### src/rtl/spi_slave_if.sv
`default_nettype none
// ============================================================================
// spi_slave_if : SPI pins plus valid/ready host side of spi_slave
// Revision     : 1.0
// ============================================================================
interface spi_slave_if #(
    parameter int WORD_LENGTH = 8
);
    logic                   SCLK;
    logic                   SSbar;
    logic                   MOSI;
    logic                   MISO;
    logic [WORD_LENGTH-1:0] TX_DATA;
    logic                   tx_valid;
    logic                   tx_ready;
    logic [WORD_LENGTH-1:0] RX_DATA;
    logic                   rx_valid;
    logic                   rx_ready;
    logic                   overrun;
    logic                   underrun;
    logic                   busy;

    modport slave (
        input  SCLK, SSbar, MOSI, TX_DATA, tx_valid, rx_ready,
        output MISO, tx_ready, RX_DATA, rx_valid, overrun, underrun, busy
    );

    modport master (
        output SCLK, SSbar, MOSI, TX_DATA, tx_valid, rx_ready,
        input  MISO, tx_ready, RX_DATA, rx_valid, overrun, underrun, busy
    );
endinterface
`default_nettype wire

### src/rtl/spi_slave.sv
`default_nettype none
// ============================================================================
// spi_slave : oversampled SPI responder, MSB-first, valid/ready TX and RX
// Revision  : 1.0
// ============================================================================
module spi_slave #(
    parameter int WORD_LENGTH = 8,
    parameter int SPI_MODE    = 0,
    parameter int SYNC_STAGES = 2
) (
    input  logic       clk,
    input  logic       rst,
    spi_slave_if.slave bus
);
    localparam int               CNT_W      = $clog2(WORD_LENGTH + 1);
    localparam logic [CNT_W-1:0] C_WORD_END = CNT_W'(WORD_LENGTH);
    localparam logic [CNT_W-1:0] C_LAST_BIT = CNT_W'(WORD_LENGTH - 1);
    localparam logic             C_CPOL     = ((SPI_MODE / 2) % 2) == 1;
    localparam logic             C_CPHA     = (SPI_MODE % 2) == 1;

    typedef enum logic [0:0] {
        ST_IDLE   = 1'b0,
        ST_ACTIVE = 1'b1
    } state_t;

    state_t                 state;
    state_t                 state_next;

    logic [SYNC_STAGES-1:0] sclk_sync;
    logic [SYNC_STAGES-1:0] ss_sync;
    logic [SYNC_STAGES-1:0] mosi_sync;
    logic                   sclk_prev;
    logic                   ss_prev;
    logic                   sclk_s;
    logic                   ss_s;
    logic                   mosi_s;

    logic [WORD_LENGTH-1:0] tx_hold;
    logic                   hold_full;
    logic [WORD_LENGTH-1:0] tx_shift;
    logic [WORD_LENGTH-1:0] rx_shift;
    logic [CNT_W-1:0]       bit_cnt;

    logic                   sclk_toggle;
    logic                   lead_edge;
    logic                   trail_edge;
    logic                   sample_edge;
    logic                   shift_edge;
    logic                   ss_fall;
    logic                   word_done;
    logic                   word_load;

    // Synchronizers idle at the inactive bus levels so reset never fakes an edge
    always_ff @(posedge clk or negedge rst) begin
        if (!rst) begin
            sclk_sync <= {SYNC_STAGES{C_CPOL}};
            ss_sync   <= '1;
            mosi_sync <= '0;
            sclk_prev <= C_CPOL;
            ss_prev   <= 1'b1;
        end else begin
            sclk_sync <= {sclk_sync[SYNC_STAGES-2:0], bus.SCLK};
            ss_sync   <= {ss_sync[SYNC_STAGES-2:0], bus.SSbar};
            mosi_sync <= {mosi_sync[SYNC_STAGES-2:0], bus.MOSI};
            sclk_prev <= sclk_s;
            ss_prev   <= ss_s;
        end
    end

    assign sclk_s      = sclk_sync[SYNC_STAGES-1];
    assign ss_s        = ss_sync[SYNC_STAGES-1];
    assign mosi_s      = mosi_sync[SYNC_STAGES-1];

    assign sclk_toggle = sclk_s != sclk_prev;
    assign lead_edge   = sclk_toggle && (sclk_s != C_CPOL);
    assign trail_edge  = sclk_toggle && (sclk_s == C_CPOL);
    assign sample_edge = (state == ST_ACTIVE) && (C_CPHA ? trail_edge : lead_edge);
    assign shift_edge  = (state == ST_ACTIVE) && (C_CPHA ? lead_edge : trail_edge);
    assign ss_fall     = !ss_s && ss_prev;
    assign word_done   = bit_cnt == C_WORD_END;
    assign word_load   = ((state == ST_IDLE) && ss_fall) ||
                         ((state == ST_ACTIVE) && word_done && !ss_s);

    always_ff @(posedge clk or negedge rst) begin
        if (!rst) begin
            state <= ST_IDLE;
        end else begin
            state <= state_next;
        end
    end

    always_comb begin
        state_next = state;
        bus.busy   = 1'b0;
        bus.MISO   = 1'b0;
        case (state)
            ST_IDLE: begin
                if (ss_fall) begin
                    state_next = ST_ACTIVE;
                end
            end
            ST_ACTIVE: begin
                bus.busy = 1'b1;
                bus.MISO = tx_shift[WORD_LENGTH-1];
                if (ss_s) begin
                    state_next = ST_IDLE;
                end
            end
            default: state_next = ST_IDLE;
        endcase
    end

    assign bus.tx_ready = !hold_full;

    always_ff @(posedge clk or negedge rst) begin
        if (!rst) begin
            tx_hold      <= '0;
            hold_full    <= 1'b0;
            tx_shift     <= '0;
            rx_shift     <= '0;
            bit_cnt      <= '0;
            bus.RX_DATA  <= '0;
            bus.rx_valid <= 1'b0;
            bus.overrun  <= 1'b0;
            bus.underrun <= 1'b0;
        end else begin
            bus.overrun  <= 1'b0;
            bus.underrun <= 1'b0;

            if (bus.rx_valid && bus.rx_ready) begin
                bus.rx_valid <= 1'b0;
            end

            // A capture coinciding with an empty-register load is kept for the next word
            if (bus.tx_valid && !hold_full) begin
                tx_hold   <= bus.TX_DATA;
                hold_full <= 1'b1;
            end

            if (word_load) begin
                if (hold_full) begin
                    tx_shift  <= tx_hold;
                    hold_full <= 1'b0;
                end else begin
                    tx_shift     <= '0;
                    bus.underrun <= 1'b1;
                end
            end

            // Completion runs even after deselect so a word finishing with SSbar still reports
            if (word_done) begin
                bus.RX_DATA  <= rx_shift;
                bus.rx_valid <= 1'b1;
                bus.overrun  <= bus.rx_valid && !bus.rx_ready;
                bit_cnt      <= '0;
            end else if (state == ST_ACTIVE) begin
                if (sample_edge) begin
                    rx_shift <= {rx_shift[WORD_LENGTH-2:0], mosi_s};
                    bit_cnt  <= bit_cnt + 1'b1;
                end
                // The first shift edge of a word only presents the freshly loaded MSB
                if (shift_edge && (bit_cnt != '0) && !word_load) begin
                    tx_shift <= {tx_shift[WORD_LENGTH-2:0], 1'b0};
                end
                if (ss_s && !(sample_edge && (bit_cnt == C_LAST_BIT))) begin
                    bit_cnt <= '0;
                end
            end
        end
    end
endmodule
`default_nettype wire

### src/flat_wrapper.sv
// flat-port wrapper written by rule: the top's interface ports become plain ports
module spi_slave_flat 
#(
    parameter int WORD_LENGTH = 8,
    parameter int SPI_MODE    = 0,
    parameter int SYNC_STAGES = 2
)
  (clk, rst, bus_SCLK, bus_SSbar, bus_MOSI, bus_TX_DATA, bus_tx_valid, bus_rx_ready, bus_MISO, bus_tx_ready, bus_RX_DATA, bus_rx_valid, bus_overrun, bus_underrun, bus_busy);
  spi_slave_if #(.WORD_LENGTH(WORD_LENGTH)) bus_i ();
  input  logic clk;
  input  logic rst;
  input wire logic [$bits(bus_i.SCLK)-1:0] bus_SCLK;
  input wire logic [$bits(bus_i.SSbar)-1:0] bus_SSbar;
  input wire logic [$bits(bus_i.MOSI)-1:0] bus_MOSI;
  input wire logic [$bits(bus_i.TX_DATA)-1:0] bus_TX_DATA;
  input wire logic [$bits(bus_i.tx_valid)-1:0] bus_tx_valid;
  input wire logic [$bits(bus_i.rx_ready)-1:0] bus_rx_ready;
  output wire logic [$bits(bus_i.MISO)-1:0] bus_MISO;
  output wire logic [$bits(bus_i.tx_ready)-1:0] bus_tx_ready;
  output wire logic [$bits(bus_i.RX_DATA)-1:0] bus_RX_DATA;
  output wire logic [$bits(bus_i.rx_valid)-1:0] bus_rx_valid;
  output wire logic [$bits(bus_i.overrun)-1:0] bus_overrun;
  output wire logic [$bits(bus_i.underrun)-1:0] bus_underrun;
  output wire logic [$bits(bus_i.busy)-1:0] bus_busy;
  assign bus_i.SCLK = bus_SCLK;
  assign bus_i.SSbar = bus_SSbar;
  assign bus_i.MOSI = bus_MOSI;
  assign bus_i.TX_DATA = bus_TX_DATA;
  assign bus_i.tx_valid = bus_tx_valid;
  assign bus_i.rx_ready = bus_rx_ready;
  assign bus_MISO = bus_i.MISO;
  assign bus_tx_ready = bus_i.tx_ready;
  assign bus_RX_DATA = bus_i.RX_DATA;
  assign bus_rx_valid = bus_i.rx_valid;
  assign bus_overrun = bus_i.overrun;
  assign bus_underrun = bus_i.underrun;
  assign bus_busy = bus_i.busy;
  spi_slave #(.WORD_LENGTH(WORD_LENGTH), .SPI_MODE(SPI_MODE), .SYNC_STAGES(SYNC_STAGES)) u_core (.clk(clk), .rst(rst), .bus(bus_i));
endmodule
### config.mk
export PLATFORM = ihp-sg13g2
export DESIGN_NAME = spi_slave_flat
export DESIGN_NICKNAME = d
export VERILOG_FILES = /design/src/rtl/spi_slave_if.sv /design/src/rtl/spi_slave.sv /design/src/flat_wrapper.sv
export SDC_FILE = /design/constraint.sdc
export NUM_CORES = 1
export LEC_CHECK = 0
export BUFFER_PORTS_ARGS = -buffer_cell sg13g2_buf_4
export CAP_MARGIN = 20
export CORE_AREA = 35 35 141 102
export DETAILED_ROUTE_END_ITERATION = 6
export DIE_AREA = 0 0 176 137
export GPL_ROUTABILITY_DRIVEN = 0
export PLACE_DENSITY = 0.89
export SLEW_MARGIN = 5
export SYNTH_ARGS = -nofsm -noshare
export SYNTH_HDL_FRONTEND = slang
export SYNTH_SLANG_ARGS = --single-unit
### constraint.sdc
create_clock -name clk -period 1.3 [get_ports clk]
set_input_delay 0.26 -clock clk [delete_from_list [all_inputs] [get_ports clk]]
set_output_delay 0.26 -clock clk [all_outputs]
set_load 0.01 [all_outputs]
### ihp-sg13g2_excerpts/config.mk
# Excerpt of ihp-sg13g2/config.mk
# A value set with ?= is a default, which the design's own settings replace.
export DONT_USE_CELLS += \
sg13g2_lgcp_1 \
sg13g2_sighold \
sg13g2_slgcp_1 \
sg13g2_dfrbp_2
export IO_PLACER_V ?= Metal2
export IO_PLACER_H ?= Metal3
export CORE_MARGIN ?= 17.5
export PLACE_DENSITY ?= 0.65
export MIN_ROUTING_LAYER    ?= Metal2
export MAX_ROUTING_LAYER    ?= Metal5
### ihp-sg13g2_excerpts/tech.lef
# Excerpt of ihp-sg13g2/lef/sg13g2_tech.lef
LAYER Metal2
  TYPE ROUTING ;
  DIRECTION VERTICAL ;
  PITCH 0.48 ;
  WIDTH 0.20 ;
END Metal2
LAYER Metal3
  TYPE ROUTING ;
  DIRECTION HORIZONTAL ;
  PITCH 0.42 ;
  WIDTH 0.20 ;
END Metal3
LAYER Metal4
  TYPE ROUTING ;
  DIRECTION VERTICAL ;
  PITCH 0.48 ;
  WIDTH 0.20 ;
END Metal4
LAYER Metal5
  TYPE ROUTING ;
  DIRECTION HORIZONTAL ;
  PITCH 0.42 ;
  WIDTH 0.20 ;
END Metal5
# Excerpt of ihp-sg13g2/lef/sg13g2_stdcell.lef
SITE CoreSite
  CLASS CORE ;
  SIZE 0.48 BY 3.78 ;
END CoreSite
### ihp-sg13g2_excerpts/setRC.tcl
# Excerpt of ihp-sg13g2/setRC.tcl
# Resistance in kohm and capacitance in pF, per um of wire. Final timing uses extracted values instead.
set_layer_rc -layer Metal2 -resistance 2.53519E-03 -capacitance 1.69121E-04
set_layer_rc -layer Metal3 -resistance 1.54329E-03 -capacitance 1.82832E-04
set_layer_rc -layer Metal4 -resistance 6.31424E-04 -capacitance 1.66454E-04
set_layer_rc -layer Metal5 -resistance 6.84051E-04 -capacitance 8.57431E-05
set_wire_rc -signal -resistance 2.07259E-03 -capacitance 1.73072E-04
set_wire_rc -clock -resistance 2.48603E-03 -capacitance 1.44812E-04
### ihp-sg13g2_excerpts/cells.lib
/* Excerpt of the cell library that the flow read, with its values unchanged. It holds, for a
   selection of cell families, the type with the most total area after synthesis (run 1). It also
   covers part of the worst setup path after layout (run 1). Delay tables are given for some arcs of
   that path, cut to the rows and columns near its slews and loads. Of an arc's conditions, only
   those that set its delay on the path are kept. Further tables are examples, with their first few
   index points only. Everything else is left out. */
/* ihp-sg13g2/lib/sg13g2_stdcell_typ_1p20V_25C.lib */
library (sg13g2_stdcell_typ_1p20V_25C) {
  delay_model : table_lookup;
  capacitive_load_unit (1,pf);
  leakage_power_unit : "1pW";
  time_unit : "1ns";
  voltage_unit : "1V";
  nom_temperature : 25;
  nom_voltage : 1.2;
  operating_conditions (sg13g2_stdcell_typ_1p20V_25C) {
    process : 1;
    temperature : 25;
    voltage : 1.2;
  }
  power_lut_template (POWER_7x7ds1) {
    variable_1 : input_transition_time;
    variable_2 : total_output_net_capacitance;
  }
  lu_table_template (TIMING_DELAY_7x7ds1) {
    variable_1 : input_net_transition;
    variable_2 : total_output_net_capacitance;
  }
  power_lut_template (passive_POWER_7x1ds1) {
    variable_1 : input_transition_time;
  }
  cell (sg13g2_a221oi_1) {
    area : 14.5152;
    cell_leakage_power : 157.856;
    pin (Y) {
      direction : "output";
      function : "!((A1*A2)+(B1*B2)+C1)";
      max_capacitance : 0.3;
      timing () {
        related_pin : "B1";
        timing_sense : negative_unate;
        timing_type : combinational;
        when : "(A1 * !A2 * B2 * !C1)";
        cell_rise (TIMING_DELAY_7x7ds1) {
          index_1 ("0.0186, 0.0966, 0.174, 0.3294");
          index_2 ("0.001, 0.0234");
          values ( \
            "0.0954356, 0.296232", \
            "0.122105, 0.32595", \
            "0.141586, 0.351917", \
            "0.169938, 0.40228" \
          );
        }
      }
    }
    pin (A1) {
      direction : "input";
      capacitance : 0.00296655;
      rise_capacitance : 0.00294125;
      fall_capacitance : 0.00299185;
    }
    pin (A2) {
      direction : "input";
      capacitance : 0.00300247;
      rise_capacitance : 0.00305076;
      fall_capacitance : 0.00295419;
    }
    pin (B1) {
      direction : "input";
      capacitance : 0.00292453;
      rise_capacitance : 0.00291621;
      fall_capacitance : 0.00293285;
    }
    pin (B2) {
      direction : "input";
      capacitance : 0.00302059;
      rise_capacitance : 0.00308525;
      fall_capacitance : 0.00295594;
    }
    pin (C1) {
      direction : "input";
      capacitance : 0.0028559;
      rise_capacitance : 0.00293337;
      fall_capacitance : 0.00277843;
    }
  }
  cell (sg13g2_and4_1) {
    area : 14.5152;
    pin (X) {
      direction : "output";
      function : "(A*B*C*D)";
      max_capacitance : 0.3;
      timing () {
        related_pin : "D";
        timing_sense : positive_unate;
        timing_type : combinational;
        cell_rise (TIMING_DELAY_7x7ds1) {
          index_1 ("0.0186, 0.0966, 0.174");
          index_2 ("0.001, 0.0234, 0.039, 0.0648");
          values ( \
            "0.139669, 0.222515, 0.268042, 0.340424", \
            "0.167619, 0.250848, 0.296248, 0.368772", \
            "0.188147, 0.272422, 0.317811, 0.390374" \
          );
        }
      }
    }
    pin (A) {
      direction : "input";
      capacitance : 0.00236977;
      rise_capacitance : 0.0023564;
      fall_capacitance : 0.00238314;
    }
    pin (B) {
      direction : "input";
      capacitance : 0.00249579;
      rise_capacitance : 0.00253026;
      fall_capacitance : 0.00246131;
    }
    pin (C) {
      direction : "input";
      capacitance : 0.00249119;
      rise_capacitance : 0.00253497;
      fall_capacitance : 0.00244741;
    }
    pin (D) {
      direction : "input";
      capacitance : 0.00249915;
      rise_capacitance : 0.00255237;
      fall_capacitance : 0.00244592;
    }
  }
  cell (sg13g2_buf_8) {
    area : 23.5872;
    cell_leakage_power : 692.69;
    pin (X) {
      direction : "output";
      function : "A";
      max_capacitance : 2.4;
    }
    pin (A) {
      direction : "input";
      capacitance : 0.00856578;
      rise_capacitance : 0.00870885;
      fall_capacitance : 0.00842272;
    }
  }
  cell (sg13g2_dfrbpq_1) {
    area : 48.9888;
    cell_leakage_power : 510.516;
    pin (Q) {
      direction : "output";
      function : "IQ";
      max_capacitance : 0.3;
      timing () {
        related_pin : "CLK";
        timing_sense : non_unate;
        timing_type : rising_edge;
        cell_rise (TIMING_DELAY_7x7ds1) {
          index_1 ("0.0186, 0.0966");
          index_2 ("0.001, 0.0234, 0.039");
          values ( \
            "0.156312, 0.221556, 0.264872", \
            "0.193883, 0.259702, 0.303134" \
          );
        }
      }
    }
    pin (CLK) {
      direction : "input";
      capacitance : 0.00276968;
      rise_capacitance : 0.00296935;
      fall_capacitance : 0.00253673;
      internal_power () {
        rise_power (passive_POWER_7x1ds1) {
          index_1 ("0.0186, 0.0966");
          values ( \
            "0.0110468, 0.0106605" \
          );
        }
      }
    }
    pin (D) {
      direction : "input";
      capacitance : 0.00141962;
      rise_capacitance : 0.00140953;
      fall_capacitance : 0.00142972;
    }
    pin (RESET_B) {
      direction : "input";
      capacitance : 0.00508666;
      rise_capacitance : 0.00509659;
      fall_capacitance : 0.00507838;
    }
    ff (IQ,IQN) {
      clear : "RESET_B'";
      clocked_on : "CLK";
      next_state : "D";
    }
  }
  cell (sg13g2_mux2_1) {
    area : 18.144;
    cell_leakage_power : 246.339;
    pin (X) {
      direction : "output";
      function : "(!S*A0)+(S*A1)";
      max_capacitance : 0.3;
      internal_power () {
        related_pin : "S";
        rise_power (POWER_7x7ds1) {
          index_1 ("0.0186, 0.0966, 0.174");
          index_2 ("0.001, 0.0234, 0.039");
          values ( \
            "0.00907677, 0.00945737, 0.00948487", \
            "0.00898543, 0.00934673, 0.00940513", \
            "0.00895423, 0.00924473, 0.00930633" \
          );
        }
      }
    }
    pin (A0) {
      direction : "input";
      capacitance : 0.00278055;
      rise_capacitance : 0.00282301;
      fall_capacitance : 0.00273808;
    }
    pin (A1) {
      direction : "input";
      capacitance : 0.00288461;
      rise_capacitance : 0.0029269;
      fall_capacitance : 0.00284232;
    }
    pin (S) {
      direction : "input";
      capacitance : 0.00505031;
      rise_capacitance : 0.00509659;
      fall_capacitance : 0.00500403;
    }
  }
  cell (sg13g2_or3_1) {
    area : 12.7008;
    pin (X) {
      direction : "output";
      function : "(A+B+C)";
      max_capacitance : 0.3;
      timing () {
        related_pin : "B";
        timing_sense : positive_unate;
        timing_type : combinational;
        cell_rise (TIMING_DELAY_7x7ds1) {
          index_1 ("0.0966, 0.174");
          index_2 ("0.001, 0.0234, 0.039");
          values ( \
            "0.100845, 0.168181, 0.211721", \
            "0.126526, 0.195142, 0.23864" \
          );
        }
      }
    }
    pin (A) {
      direction : "input";
      capacitance : 0.00259423;
      rise_capacitance : 0.00260481;
      fall_capacitance : 0.00258366;
    }
    pin (B) {
      direction : "input";
      capacitance : 0.00252763;
      rise_capacitance : 0.00256438;
      fall_capacitance : 0.00249088;
    }
    pin (C) {
      direction : "input";
      capacitance : 0.00240308;
      rise_capacitance : 0.00249939;
      fall_capacitance : 0.00230678;
    }
  }
}
* Word-level counts from Yosys, hierarchy flattened *
Index checks and enable logic that the tools add are counted.

word-level totals
  ROM bits = 0
  memories = 0
  output and inout port bits = 14
  latch bits = 0
  bits in writable memories = 0
  bits in registers = 49

cells by class
  muxes and demuxes = 22
  bitwise logic cells = 3
  eq/ne operators = 3
  add/sub/neg operators = 1
  $lt $le $gt $ge = 0
  multiply operators = 0
  reduce and logical (&&, ||, !) cells = 27
  div/mod/pow operators = 0
  shift-type cells = 0

operators by type and width
  cell                   count
  $mux W8                5
  $mux W4                4
  $logic_and A1 B1 Y1    15
  $mux W1                12
  $logic_not A1 Y1       5
  $add A4 B1 Y4 const B  1
  $eq A4 B3 Y1 const B   1
  $eq A4 B4 Y1 const B   1
  $reduce_bool A2 Y1     2
  $reduce_bool A4 Y1     1
  $not A1 Y1             3
  $reduce_and A3 Y1      1
  $reduce_bool A3 Y1     1
  $pmux W1 S2            1
  $reduce_and A2 Y1      1
  $logic_or A1 B1 Y1     1
  $ne A1 B1 Y1           1

* Longest topological paths before layout *
Gate-level depths: netlist (run 1).

  depth in word-level cells = 9
  depth in mapped cells = 6
  depth with buffers taken out = 5

* Worst setup path after synthesis (run 1) *
Ideal clock, no wire load.

  path type = register to register
  from = reg u_core.state
  to = reg u_core.tx_shift[1]
  cell stages (with the launch flop) = 6
  clock period less this slack = 958 ps
  arrival time = 820 ps
  data required time = 1162 ps
  setup slack = 342 ps
  path buffers = 2
  library setup time = 138 ps
  cells stage by stage = dfrbpq_1 buf_8 and4_1 buf_8 a21oi_2 a221oi_1

on the way
  cells in the longest elaborated chain, start to end = 8

ends and longest elaborated chain
  element                                            RTL line                          text
  start, declared                                    spi_slave.sv:26                   state_t state;
  start signal, assigned                             spi_slave.sv:88                   state <= state_next;
  $logic_and A1 B1 Y1 or $not A1 Y1 (tied branches)  -
  $logic_and A1 B1 Y1 (on tied branches)             spi_slave.sv:82, spi_slave.sv:81
  $logic_or A1 B1 Y1                                 spi_slave.sv:81                   assign word_load = ((state == ST_IDLE) && ss_fall) ||
  $logic_not A1 Y1                                   spi_slave.sv:162                  if (shift_edge && (bit_cnt != '0) && !word_load) begin
  $logic_and A1 B1 Y1                                spi_slave.sv:162
  $mux W8                                            spi_slave.sv:162
  $mux W8                                            spi_slave.sv:156                  end else if (state == ST_ACTIVE) begin
  $mux W8 *                                          spi_slave.sv:151                  if (word_done) begin
  end signal, assigned                               spi_slave.sv:142                  tx_shift <= tx_hold;
  end signal, assigned                               spi_slave.sv:163                  tx_shift <= {tx_shift[WORD_LENGTH-2:0], 1'b0};
  end, declared                                      spi_slave.sv:40                   logic [WORD_LENGTH-1:0] tx_shift;

Mark *: on every way between the ends. The rest lies on a longest branch, timed or not.
A chain may end at the register's enable or synchronous reset.

* Worst setup path after layout (run 1) *
  from = reg u_core.bit_cnt[0]
  to = reg u_core.tx_shift[4]

on the way
  cells in the longest elaborated chain, start to end = 9

ends and longest elaborated chain
  element                           RTL line          text
  start, declared                   spi_slave.sv:42   logic [CNT_W-1:0] bit_cnt;
  start signal, assigned            spi_slave.sv:159  bit_cnt <= bit_cnt + 1'b1;
  $eq A4 B4 Y1                      spi_slave.sv:80   assign word_done = bit_cnt == C_WORD_END;
  $logic_and A1 B1 Y1 (2 in a row)  spi_slave.sv:82   ((state == ST_ACTIVE) && word_done && !ss_s);
  $logic_or A1 B1 Y1                spi_slave.sv:81
  $logic_not A1 Y1                  spi_slave.sv:162
  $logic_and A1 B1 Y1               spi_slave.sv:162
  $mux W8                           spi_slave.sv:162
  $mux W8                           spi_slave.sv:156
  $mux W8 *                         spi_slave.sv:151

Marks and branches as above.

* Cells and area after synthesis (run 1), for the excerpt's cell types *
cells by type
  library cell                   count  area of all instances (um^2)
  dfrbpq_1                       49     2400.5
  mux2_1                         25     453.6
  a221oi_1                       13     188.7
  buf_8                          4      94.3
  or3_1                          3      38.1
  and4_1                         1      14.5
  types not in the excerpt (22)  54     488.1
  all cells                      149    3677.8

* Cell delays on the worst setup path of the routed design (run 1) *
Extracted parasitics: loads include the wires, and delays are computed at the effective capacitance, not at the whole load.

start of the path
  path type = register to register
  clock arrival at the launching flip-flop = 0.2329 ns

arcs
  library cell  pins      edges         input wire delay (ns)  input slew (ns)  load capacitance (pF)  arc delay (ns)  output arrival (ns)
  dfrbpq_1      CLK to Q  rise to rise  0.0000                 0.0476           0.0320                 0.2596          0.4924
  or3_1         B to X    rise to rise  0.0002                 0.1352           0.0164                 0.1602          0.6528
  and4_1        D to X    rise to rise  0.0002                 0.0762           0.0362                 0.2804          0.9333
  a21oi_2       B1 to Y   rise to fall  0.0003                 0.1638           0.0354                 0.1240          1.0576
  a221oi_1      B1 to Y   fall to rise  0.0007                 0.1185           0.0058                 0.1719          1.2302

end of the path
  arrival time = 1.2303 ns
  data required time = 1.3831 ns
  setup slack = 0.1528 ns

==> results of run 1 <==
cells by family (layout without fill, tap and decap cells):
kind of cell / count (synthesis) / in the layout / share of synthesized area (%)
flops: 49 / 49 / 65.3
mux: 25 / 25 / 12.3
simple gates: 28 / 28 / 7.35
buf+inv: 21 / 72 / 6.12
compound gates: 26 / 26 / 8.93
layer usage:
layer | vias up | global-route usage (%) | wire length, um
Metal5 | - | 0 | 3
Metal2 | 581 | 8.03 | 3220
Metal4 | 2 | 0 | 112
Metal1 | 670 | - | -
Metal3 | 33 | 6.41 | 2900
worst max-delay path, stage by stage (launching register included):
cell	delay (ns)
dfrbpq_1	0.26
or3_1	0.16
and4_1	0.28
a21oi_2	0.12
a221oi_1	0.17
synth_stat cells (all sizes together), types with 2 or more instances:
cell    number  area share, %
mux2        25             12
nand2        6            1.3
o21ai        3           0.74
inv         14            2.6
nor2b        2           0.49
nand4        2           0.59
nor3         2           0.69
a221oi      13            5.1
nor2         4           0.79
nand2b       2           0.49
buf          7            3.6
dfrbpq      49             65
a21oi        6            1.6
and2         4            1.0
a21o         4            1.4
or3          3            1.0
per-stage QoR:
step,cells,utilization (%),worst slack [ns],hold WS [ns]
finish,200,66.2,0.153,0.113
global route,200,66.2,0.104,0.0811
CTS,200,66.2,0.169,0.102
detailed placement,184,63.5,0.185,0.187
global placement,184,63.5,0.253,0.185
floorplan,149,-,0.342,0.184
registers in the layout (all words and copies together) (netlist names):
| register | flops |
|---|---|
| u_core.bus.RX_DATA | 8 |
| u_core.rx_shift | 8 |
| u_core.tx_hold | 8 |
| u_core.tx_shift | 8 |
| u_core.bit_cnt | 4 |
| u_core.mosi_sync | 2 |
| u_core.sclk_sync | 2 |
| u_core.ss_sync | 2 |
| u_core.bus.overrun | 1 |
| u_core.bus.rx_valid | 1 |
| u_core.bus.underrun | 1 |
| u_core.hold_full | 1 |
| u_core.sclk_prev | 1 |
| u_core.ss_prev | 1 |
| u_core.state | 1 |
how the worst min path moves through the flow:
stage,start,endpoint
floorplan,u_core.mosi_sync[0]$_DFF_PN0_,u_core.mosi_sync[1]$_DFF_PN0_
global placement,u_core.ss_sync[0]$_DFF_PN1_,u_core.ss_sync[1]$_DFF_PN1_
detailed placement,u_core.sclk_sync[0]$_DFF_PN0_,u_core.sclk_sync[1]$_DFF_PN0_
CTS,bus_SCLK,u_core.sclk_sync[0]$_DFF_PN0_
global route,bus_MOSI,u_core.mosi_sync[0]$_DFF_PN0_
finish,bus_SCLK,u_core.sclk_sync[0]$_DFF_PN0_
power breakdown:
group          internal, uW  switching, uW
registers              2360            102
logic                   175            131
clock network           271            322
total                  2800            555
area by class of cell:
class                   instances  area (um^2)
clock buffers                   9          131
clock inverters                 7         38.1
fillers                       275         2160
inverters                      14         94.3
multi-input cells              79         1050
flip-flops and latches         49         2400
repair buffers                 42          510
==> flow_metrics.env, run 1 <==
export IMPL_hold_viol_final=0
export IMPL_synth_fp_nets=164
export IMPL_setup_viol=0
export IMPL_clockBufferDepth=2
export IMPL_synthToLayoutAreaGrowth_pct=14.9
export IMPL_grt_usage_pct=3.58
export IMPL_ir_worst_vdd_v=0.00614
export IMPL_hold_path_class="input pin to register"
export IMPL_grt_max_degree=9
export IMPL_seq_area_frac_synth_pct=65.3
export IMPL_wire_per_inst_um=31.1
export IMPL_ioPinCount=29
export IMPL_post_route_period_util_pct=88.2
export IMPL_slew_headroom_pct=87.9
export IMPL_drt_iter0_markers=59
export IMPL_cp_max_fo=7
export IMPL_overflow=0
export IMPL_status="completed"
export IMPL_viasPerCell=6.43
export IMPL_crit_path_end="u_core.tx_shift[4]$_DFF_PN0_"
export IMPL_r2r_start="u_core.bit_cnt[0]$_DFFE_PN0P_"
export IMPL_cts_resized=0
export IMPL_p_per_area_mw_per_mm2=794
export IMPL_drv_fanout=0
export IMPL_cap_violations=0
export IMPL_ys_ff_latch=49
export IMPL_p_leak_uw=0.167
export IMPL_rsz0062_at_grt="false"
export IMPL_postCtsSetupBuffers=0
export IMPL_synthCells=149
export IMPL_synth_ff_type="dfrbpq_1"
export IMPL_dpl_cell_area_mm2=0.00406
export IMPL_crit_path_start="u_core.bit_cnt[0]$_DFFE_PN0P_"
export IMPL_nWellTaps=0
export IMPL_drc=0
export IMPL_finish_instance_area_mm2=0.00423
export IMPL_final_antenna_net_count=0
export IMPL_yosys_warnings=1
export IMPL_dieWidth_um=176
export IMPL_reg2reg_setup_slack_ns=0.15
export IMPL_start_kind="register"
export IMPL_final_cell_mix="dfrbpq_1, buf_4, mux2_1"
export IMPL_clkLatencyLatePin_ns=0.23
export IMPL_rows=16
export IMPL_cts_htree_levels=3
export IMPL_layout_nets=210
export IMPL_synth_cell_types=28
export IMPL_cts_root_buf="buf_4"
export IMPL_rr_endpoint="u_core.tx_shift[4]$_DFF_PN0_"
export IMPL_ff2ff_path_depth=4
export IMPL_cts_clk_slew_worst_paths_ns=0.05
export IMPL_hold_buffers=0
export IMPL_slew_viol_final=0
export IMPL_num_antenna_cells=0
export IMPL_cts_tree="built"
export IMPL_antenna_found_initial=0
export IMPL_drive_above_1_share_pct=22.5
export IMPL_worst_pin_slew_ns=0.303
export IMPL_syn_cell_area_mm2=0.00368
export IMPL_p_total_uw=3360
export IMPL_clock_skew_final_ns=0.00355
export IMPL_die_h_um=137
export IMPL_hold_path_depth=1
export IMPL_routed_wl_mm=6.23
export IMPL_first_global_vias=1393
export IMPL_hpwlAfterDp_mm=4.90
export IMPL_coreArea_mm2=0.00639
export IMPL_io_buffers=28
export IMPL_endpoint_kind="register"
export IMPL_worstPathRequired_ns=1.38
export IMPL_final_common_cell="dfrbpq_1"
export IMPL_synth_avg_cell_area_um2=24.7
export IMPL_fmax_mhz=872
export IMPL_totalNegativeSetupSlack_ns=0
export IMPL_grt_first_pass_wirelength_mm=9.68
export IMPL_first_pass_iters=4
export IMPL_fin_crit_ns=1.15
export IMPL_initial_core_util_pct=57.6
export IMPL_cts_sinks=49
export IMPL_cts_made_buffers=9
export IMPL_dieArea_mm2=0.0241
export IMPL_crit_type="register to register"
export IMPL_arrival_ns=1.23
export IMPL_vias=1286
Power figures use the tool's default switching activity.
==> inputs of run 2 (changes only) <==
--- a/config.mk
+++ b/config.mk
@@ -11,6 +11,7 @@
 export DETAILED_ROUTE_END_ITERATION = 6
 export DIE_AREA = 0 0 176 137
 export GPL_ROUTABILITY_DRIVEN = 0
+export MAX_ROUTING_LAYER = Metal4
 export PLACE_DENSITY = 0.89
 export SLEW_MARGIN = 5
 export SYNTH_ARGS = -nofsm -noshare
==> flow_metrics.env, run 2 (synthesis results as in run 1) <==
export IMPL_status="completed"
export IMPL_vias=1305
export IMPL_cts_sinks=49
export IMPL_endpoint_kind="register"
export IMPL_grt_usage_pct=4.91
export IMPL_wire_per_inst_um=31.1
export IMPL_worstPathRequired_ns=1.38
export IMPL_metal3_length_mm=2.89
export IMPL_p_per_area_mw_per_mm2=795
export IMPL_viasPerCell=6.53
export IMPL_p_int_uw=2800
export IMPL_cts_resized=0
export IMPL_io_buffers=28
export IMPL_synthToLayoutAreaGrowth_pct=14.9
export IMPL_num_antenna_cells=0
export IMPL_worstHoldStart="bus_SCLK"
export IMPL_ir_worst_vdd_v=0.00614
export IMPL_wl_metal2_mm=3.16
export IMPL_multi_input_area_mm2=0.00105
export IMPL_fin_crit_ns=1.16
export IMPL_initial_core_util_pct=57.6
export IMPL_postCtsSetupBuffers=0
export IMPL_crit_type="register to register"
export IMPL_cts_made_buffers=9
export IMPL_setup_viol=0
export IMPL_p_switching_uw=559
export IMPL_slew_headroom_pct=87.9
export IMPL_worst_pin_slew_ns=0.303
export IMPL_cap_violations=0
export IMPL_clkLatencyLatePin_ns=0.24
export IMPL_final_common_cell="dfrbpq_1"
export IMPL_hold_path_class="input pin to register"
export IMPL_combPwrFrac_pct=9.1
export IMPL_dieArea_mm2=0.0241
export IMPL_seq_area_mm2=0.00240
export IMPL_dpl_cell_area_mm2=0.00406
export IMPL_final_antenna_net_count=0
export IMPL_netSwitchingFraction_pct=16.6
export IMPL_grt_first_pass_wirelength_mm=9.71
export IMPL_final_cell_mix="dfrbpq_1, buf_4, mux2_1"
export IMPL_clock_skew_final_ns=0.00561
export IMPL_ioPinCount=29
export IMPL_antenna_found_initial=0
export IMPL_grt_max_degree=9
export IMPL_reg2reg_setup_slack_ns=0.14
export IMPL_setup_slack_ns=0.143
export IMPL_rsz0062_at_grt="false"
export IMPL_cp_max_fo=7
export IMPL_drc=0
export IMPL_sequentialPowerShare_pct=73.1
export IMPL_post_route_period_util_pct=89.0
export IMPL_cts_root_buf="buf_4"
export IMPL_fmax_mhz=865
export IMPL_totalNegativeSetupSlack_ns=0
export IMPL_first_pass_iters=4
export IMPL_slew_viol_final=0
export IMPL_cts_htree_levels=3
export IMPL_hold_viol_final=0
export IMPL_clockBufferDepth=2
export IMPL_arrival_ns=1.24
export IMPL_post_place_ws_ns=0.185
export IMPL_cts_clk_slew_worst_paths_ns=0.05
export IMPL_hold_buffers=0
export IMPL_crit_path_start="u_core.bit_cnt[0]$_DFFE_PN0P_"
export IMPL_layout_nets=210
export IMPL_nWellTaps=0
export IMPL_rows=16
export IMPL_finish_instance_area_mm2=0.00423
export IMPL_p_leak_uw=0.167
export IMPL_hpwlAfterDp_mm=4.90
export IMPL_cts_tree="built"
export IMPL_coreArea_mm2=0.00639
export IMPL_start_kind="register"
export IMPL_r2r_start="u_core.bit_cnt[0]$_DFFE_PN0P_"
export IMPL_drv_fanout=0
export IMPL_drive_above_1_share_pct=22.5
export IMPL_fillerInstances=275
export IMPL_wl_metal4_um=169
export IMPL_drt_iter0_markers=72
export IMPL_overflow=0
export IMPL_routed_wl_mm=6.22
export IMPL_dieWidth_um=176
export IMPL_p_total_uw=3360
export IMPL_die_h_um=137
export IMPL_first_global_vias=1401
export IMPL_clock_power_share_pct=17.8
export IMPL_whs_ns=0.109
## run 2: layer usage
metal | track usage (%) | up-vias | share of wire [%]
Metal1 | - | 670 | -
Metal2 | 7.94 | 594 | 51
Metal3 | 6.43 | 41 | 46
Metal4 | 0 | 0 | 2.7
Metal5 | - | - | 0
## run 2: worst paths after layout
path                       depth (start not counted)                       endpoint
setup reg to reg                                   4   u_core.tx_shift[4]$_DFF_PN0_
max in group asynchronous                          3  u_core.mosi_sync[0]$_DFF_PN0_
hold / removal                                     1  u_core.sclk_sync[0]$_DFF_PN0_
setup / recovery                                   4   u_core.tx_shift[4]$_DFF_PN0_
min in group asynchronous                          2   u_core.tx_shift[2]$_DFF_PN0_
hold reg to reg                                    0  u_core.mosi_sync[1]$_DFF_PN0_
## run 2: stage by stage
stage | instances | utilization, %
final | 200 | 66.2
after global routing | 200 | 66.2
after CTS | 200 | 66.2
after detailed placement | 184 | 63.5
after global placement | 184 | 63.5
after floorplan | 149 | -
## run 2: power by group through the flow
| stage | registers, uW | clock network [uW] | logic (uW) |
|---|---|---|---|
| floorplan | 2450 | 0 | 219 |
| global placement | 2470 | 0 | 284 |
| detailed placement | 2490 | 0 | 305 |
| CTS | 2460 | 614 | 307 |
| global route | 2480 | 671 | 333 |
| finish | 2460 | 599 | 305 |
## run 2: final cells by class
type,instances,area share (%)
flip-flops and latches,49,56.8
multi-input cells,79,24.9
repair buffers,42,12.1
clock buffers,9,3.09
clock inverters,7,0.902
inverters,14,2.23
## run 2: worst max-delay path: stages, from the launching register on
cell and delay (ns):
dfrbpq_1 0.26, or3_1 0.16, and4_1 0.28, a21oi_2 0.12, a221oi_1 0.18
==> inputs of run 3 (changes only) <==
--- a/config.mk
+++ b/config.mk
@@ -12,7 +12,7 @@
 export DIE_AREA = 0 0 176 137
 export GPL_ROUTABILITY_DRIVEN = 0
 export MAX_ROUTING_LAYER = Metal4
-export PLACE_DENSITY = 0.89
+export PLACE_DENSITY_LB_ADDON = 0.25
 export SLEW_MARGIN = 5
 export SYNTH_ARGS = -nofsm -noshare
 export SYNTH_HDL_FRONTEND = slang
==> flow_metrics.env, run 3 (synthesis results as in run 1) <==
export IMPL_finish_instance_area_mm2=0.00424
export IMPL_final_cell_mix="dfrbpq_1, buf_4, mux2_1"
export IMPL_worstHoldStart="bus_SCLK"
export IMPL_num_antenna_cells=0
export IMPL_viasPerCell=6.56
export IMPL_rows=16
export IMPL_ioPinCount=29
export IMPL_seq_area_mm2=0.00240
export IMPL_dpl_cell_area_mm2=0.00407
export IMPL_totalNegativeSetupSlack_ns=0
export IMPL_slew_headroom_pct=87.6
export IMPL_status="completed"
export IMPL_routed_wl_mm=6.07
export IMPL_postCtsSetupBuffers=0
export IMPL_cap_violations=0
export IMPL_final_common_cell="dfrbpq_1"
export IMPL_crit_path_start="u_core.state$_DFF_PN0_"
export IMPL_die_h_um=137
export IMPL_grt_first_pass_wirelength_mm=9.68
export IMPL_overflow=0
export IMPL_drive_above_1_share_pct=23.4
export IMPL_fmax_mhz=865
export IMPL_cts_htree_levels=3
export IMPL_first_global_vias=1417
export IMPL_hold_buffers=0
export IMPL_synthToLayoutAreaGrowth_pct=15.2
export IMPL_antenna_found_initial=0
export IMPL_rsz0062_at_grt="false"
export IMPL_drc=0
export IMPL_cts_made_buffers=9
export IMPL_nWellTaps=0
export IMPL_cts_sinks=49
export IMPL_p_per_area_mw_per_mm2=794
export IMPL_layout_nets=211
export IMPL_dieArea_mm2=0.0241
export IMPL_drv_fanout=0
export IMPL_setup_viol=0
export IMPL_cts_root_buf="buf_4"
export IMPL_coreArea_mm2=0.00639
export IMPL_clockBufferDepth=2
export IMPL_clock_skew_final_ns=0.00741
export IMPL_hold_viol_final=0
export IMPL_worst_pin_slew_ns=0.311
export IMPL_post_route_period_util_pct=88.9
export IMPL_r2r_start="u_core.bit_cnt[0]$_DFFE_PN0P_"
export IMPL_start_kind="register"
export IMPL_vias=1318
export IMPL_clkLatencyLatePin_ns=0.23
export IMPL_multi_input_area_mm2=0.00105
export IMPL_wire_per_inst_um=30.2
export IMPL_cp_max_fo=7
export IMPL_drt_iter0_markers=46
export IMPL_crit_type="register to primary output"
export IMPL_grt_max_degree=9
export IMPL_p_total_uw=3360
export IMPL_initial_core_util_pct=57.6
export IMPL_first_pass_iters=4
export IMPL_cts_resized=0
export IMPL_cts_tree="built"
export IMPL_endpoint_kind="primary output"
export IMPL_hpwlAfterDp_mm=4.84
export IMPL_final_antenna_net_count=0
export IMPL_worstPathRequired_ns=1.04
export IMPL_p_leak_uw=0.164
export IMPL_fillerInstances=289
export IMPL_hold_path_class="input pin to register"
export IMPL_slew_viol_final=0
export IMPL_io_buffers=28
export IMPL_dieWidth_um=176
export IMPL_fin_crit_ns=1.16
export IMPL_ir_worst_vdd_v=0.00786
export IMPL_grt_usage_pct=4.83
export IMPL_cts_clk_slew_worst_paths_ns=0.05
export IMPL_arrival_ns=0.90
[run 3: metal layers]
layer	track usage, %	wire (um)
Metal5	-	0
Metal4	0.0528	189
Metal3	6.33	2950
Metal2	7.75	2930
[run 3: final timing paths]
check / to / slack, ns / cells past startpoint
worst min register to register: u_core.mosi_sync[1]$_DFF_PN0_ / 0.19 / 0
worst max-delay path: bus_busy / 0.14 / 2
worst min-delay path: u_core.sclk_sync[0]$_DFF_PN0_ / 0.12 / 1
max in group asynchronous: u_core.tx_hold[0]$_DFFE_PN0P_ / 0.67 / 3
worst max register to register: u_core.rx_shift[1]$_DFFE_PN0P_ / 0.18 / 4
min in group asynchronous: u_core.mosi_sync[1]$_DFF_PN0_ / 0.24 / 1
[run 3: worst max-delay path, stage by stage, from the launching register on]
cell and delay [ns]:
dfrbpq_1 0.30, buf_1 0.21, buf_4 0.15
[run 3: final cells by class]
class / count / area share, %
Sequential cell: 49 / 56.7
Multi-Input combinational cell: 79 / 24.8
Timing Repair Buffer: 43 / 12.3
Clock buffer: 9 / 3.08
Inverter: 14 / 2.23
Clock inverter: 7 / 0.899
[run 3: stage by stage]
stage / setup WS, ns / utilization, % / cells / hold WS, ns
floorplan: 0.342 / - / 149 / 0.184
detailed placement: 0.195 / 63.7 / 185 / 0.184
global route: 0.0991 / 66.3 / 201 / 0.0864
CTS: 0.152 / 66.3 / 201 / 0.105
finish: 0.145 / 66.3 / 201 / 0.118
global placement: 0.256 / 63.7 / 185 / 0.184
[run 3: power by group]
group	internal [uW]	switching, uW
clock network	271	329
logic	176	131
registers	2360	99.0
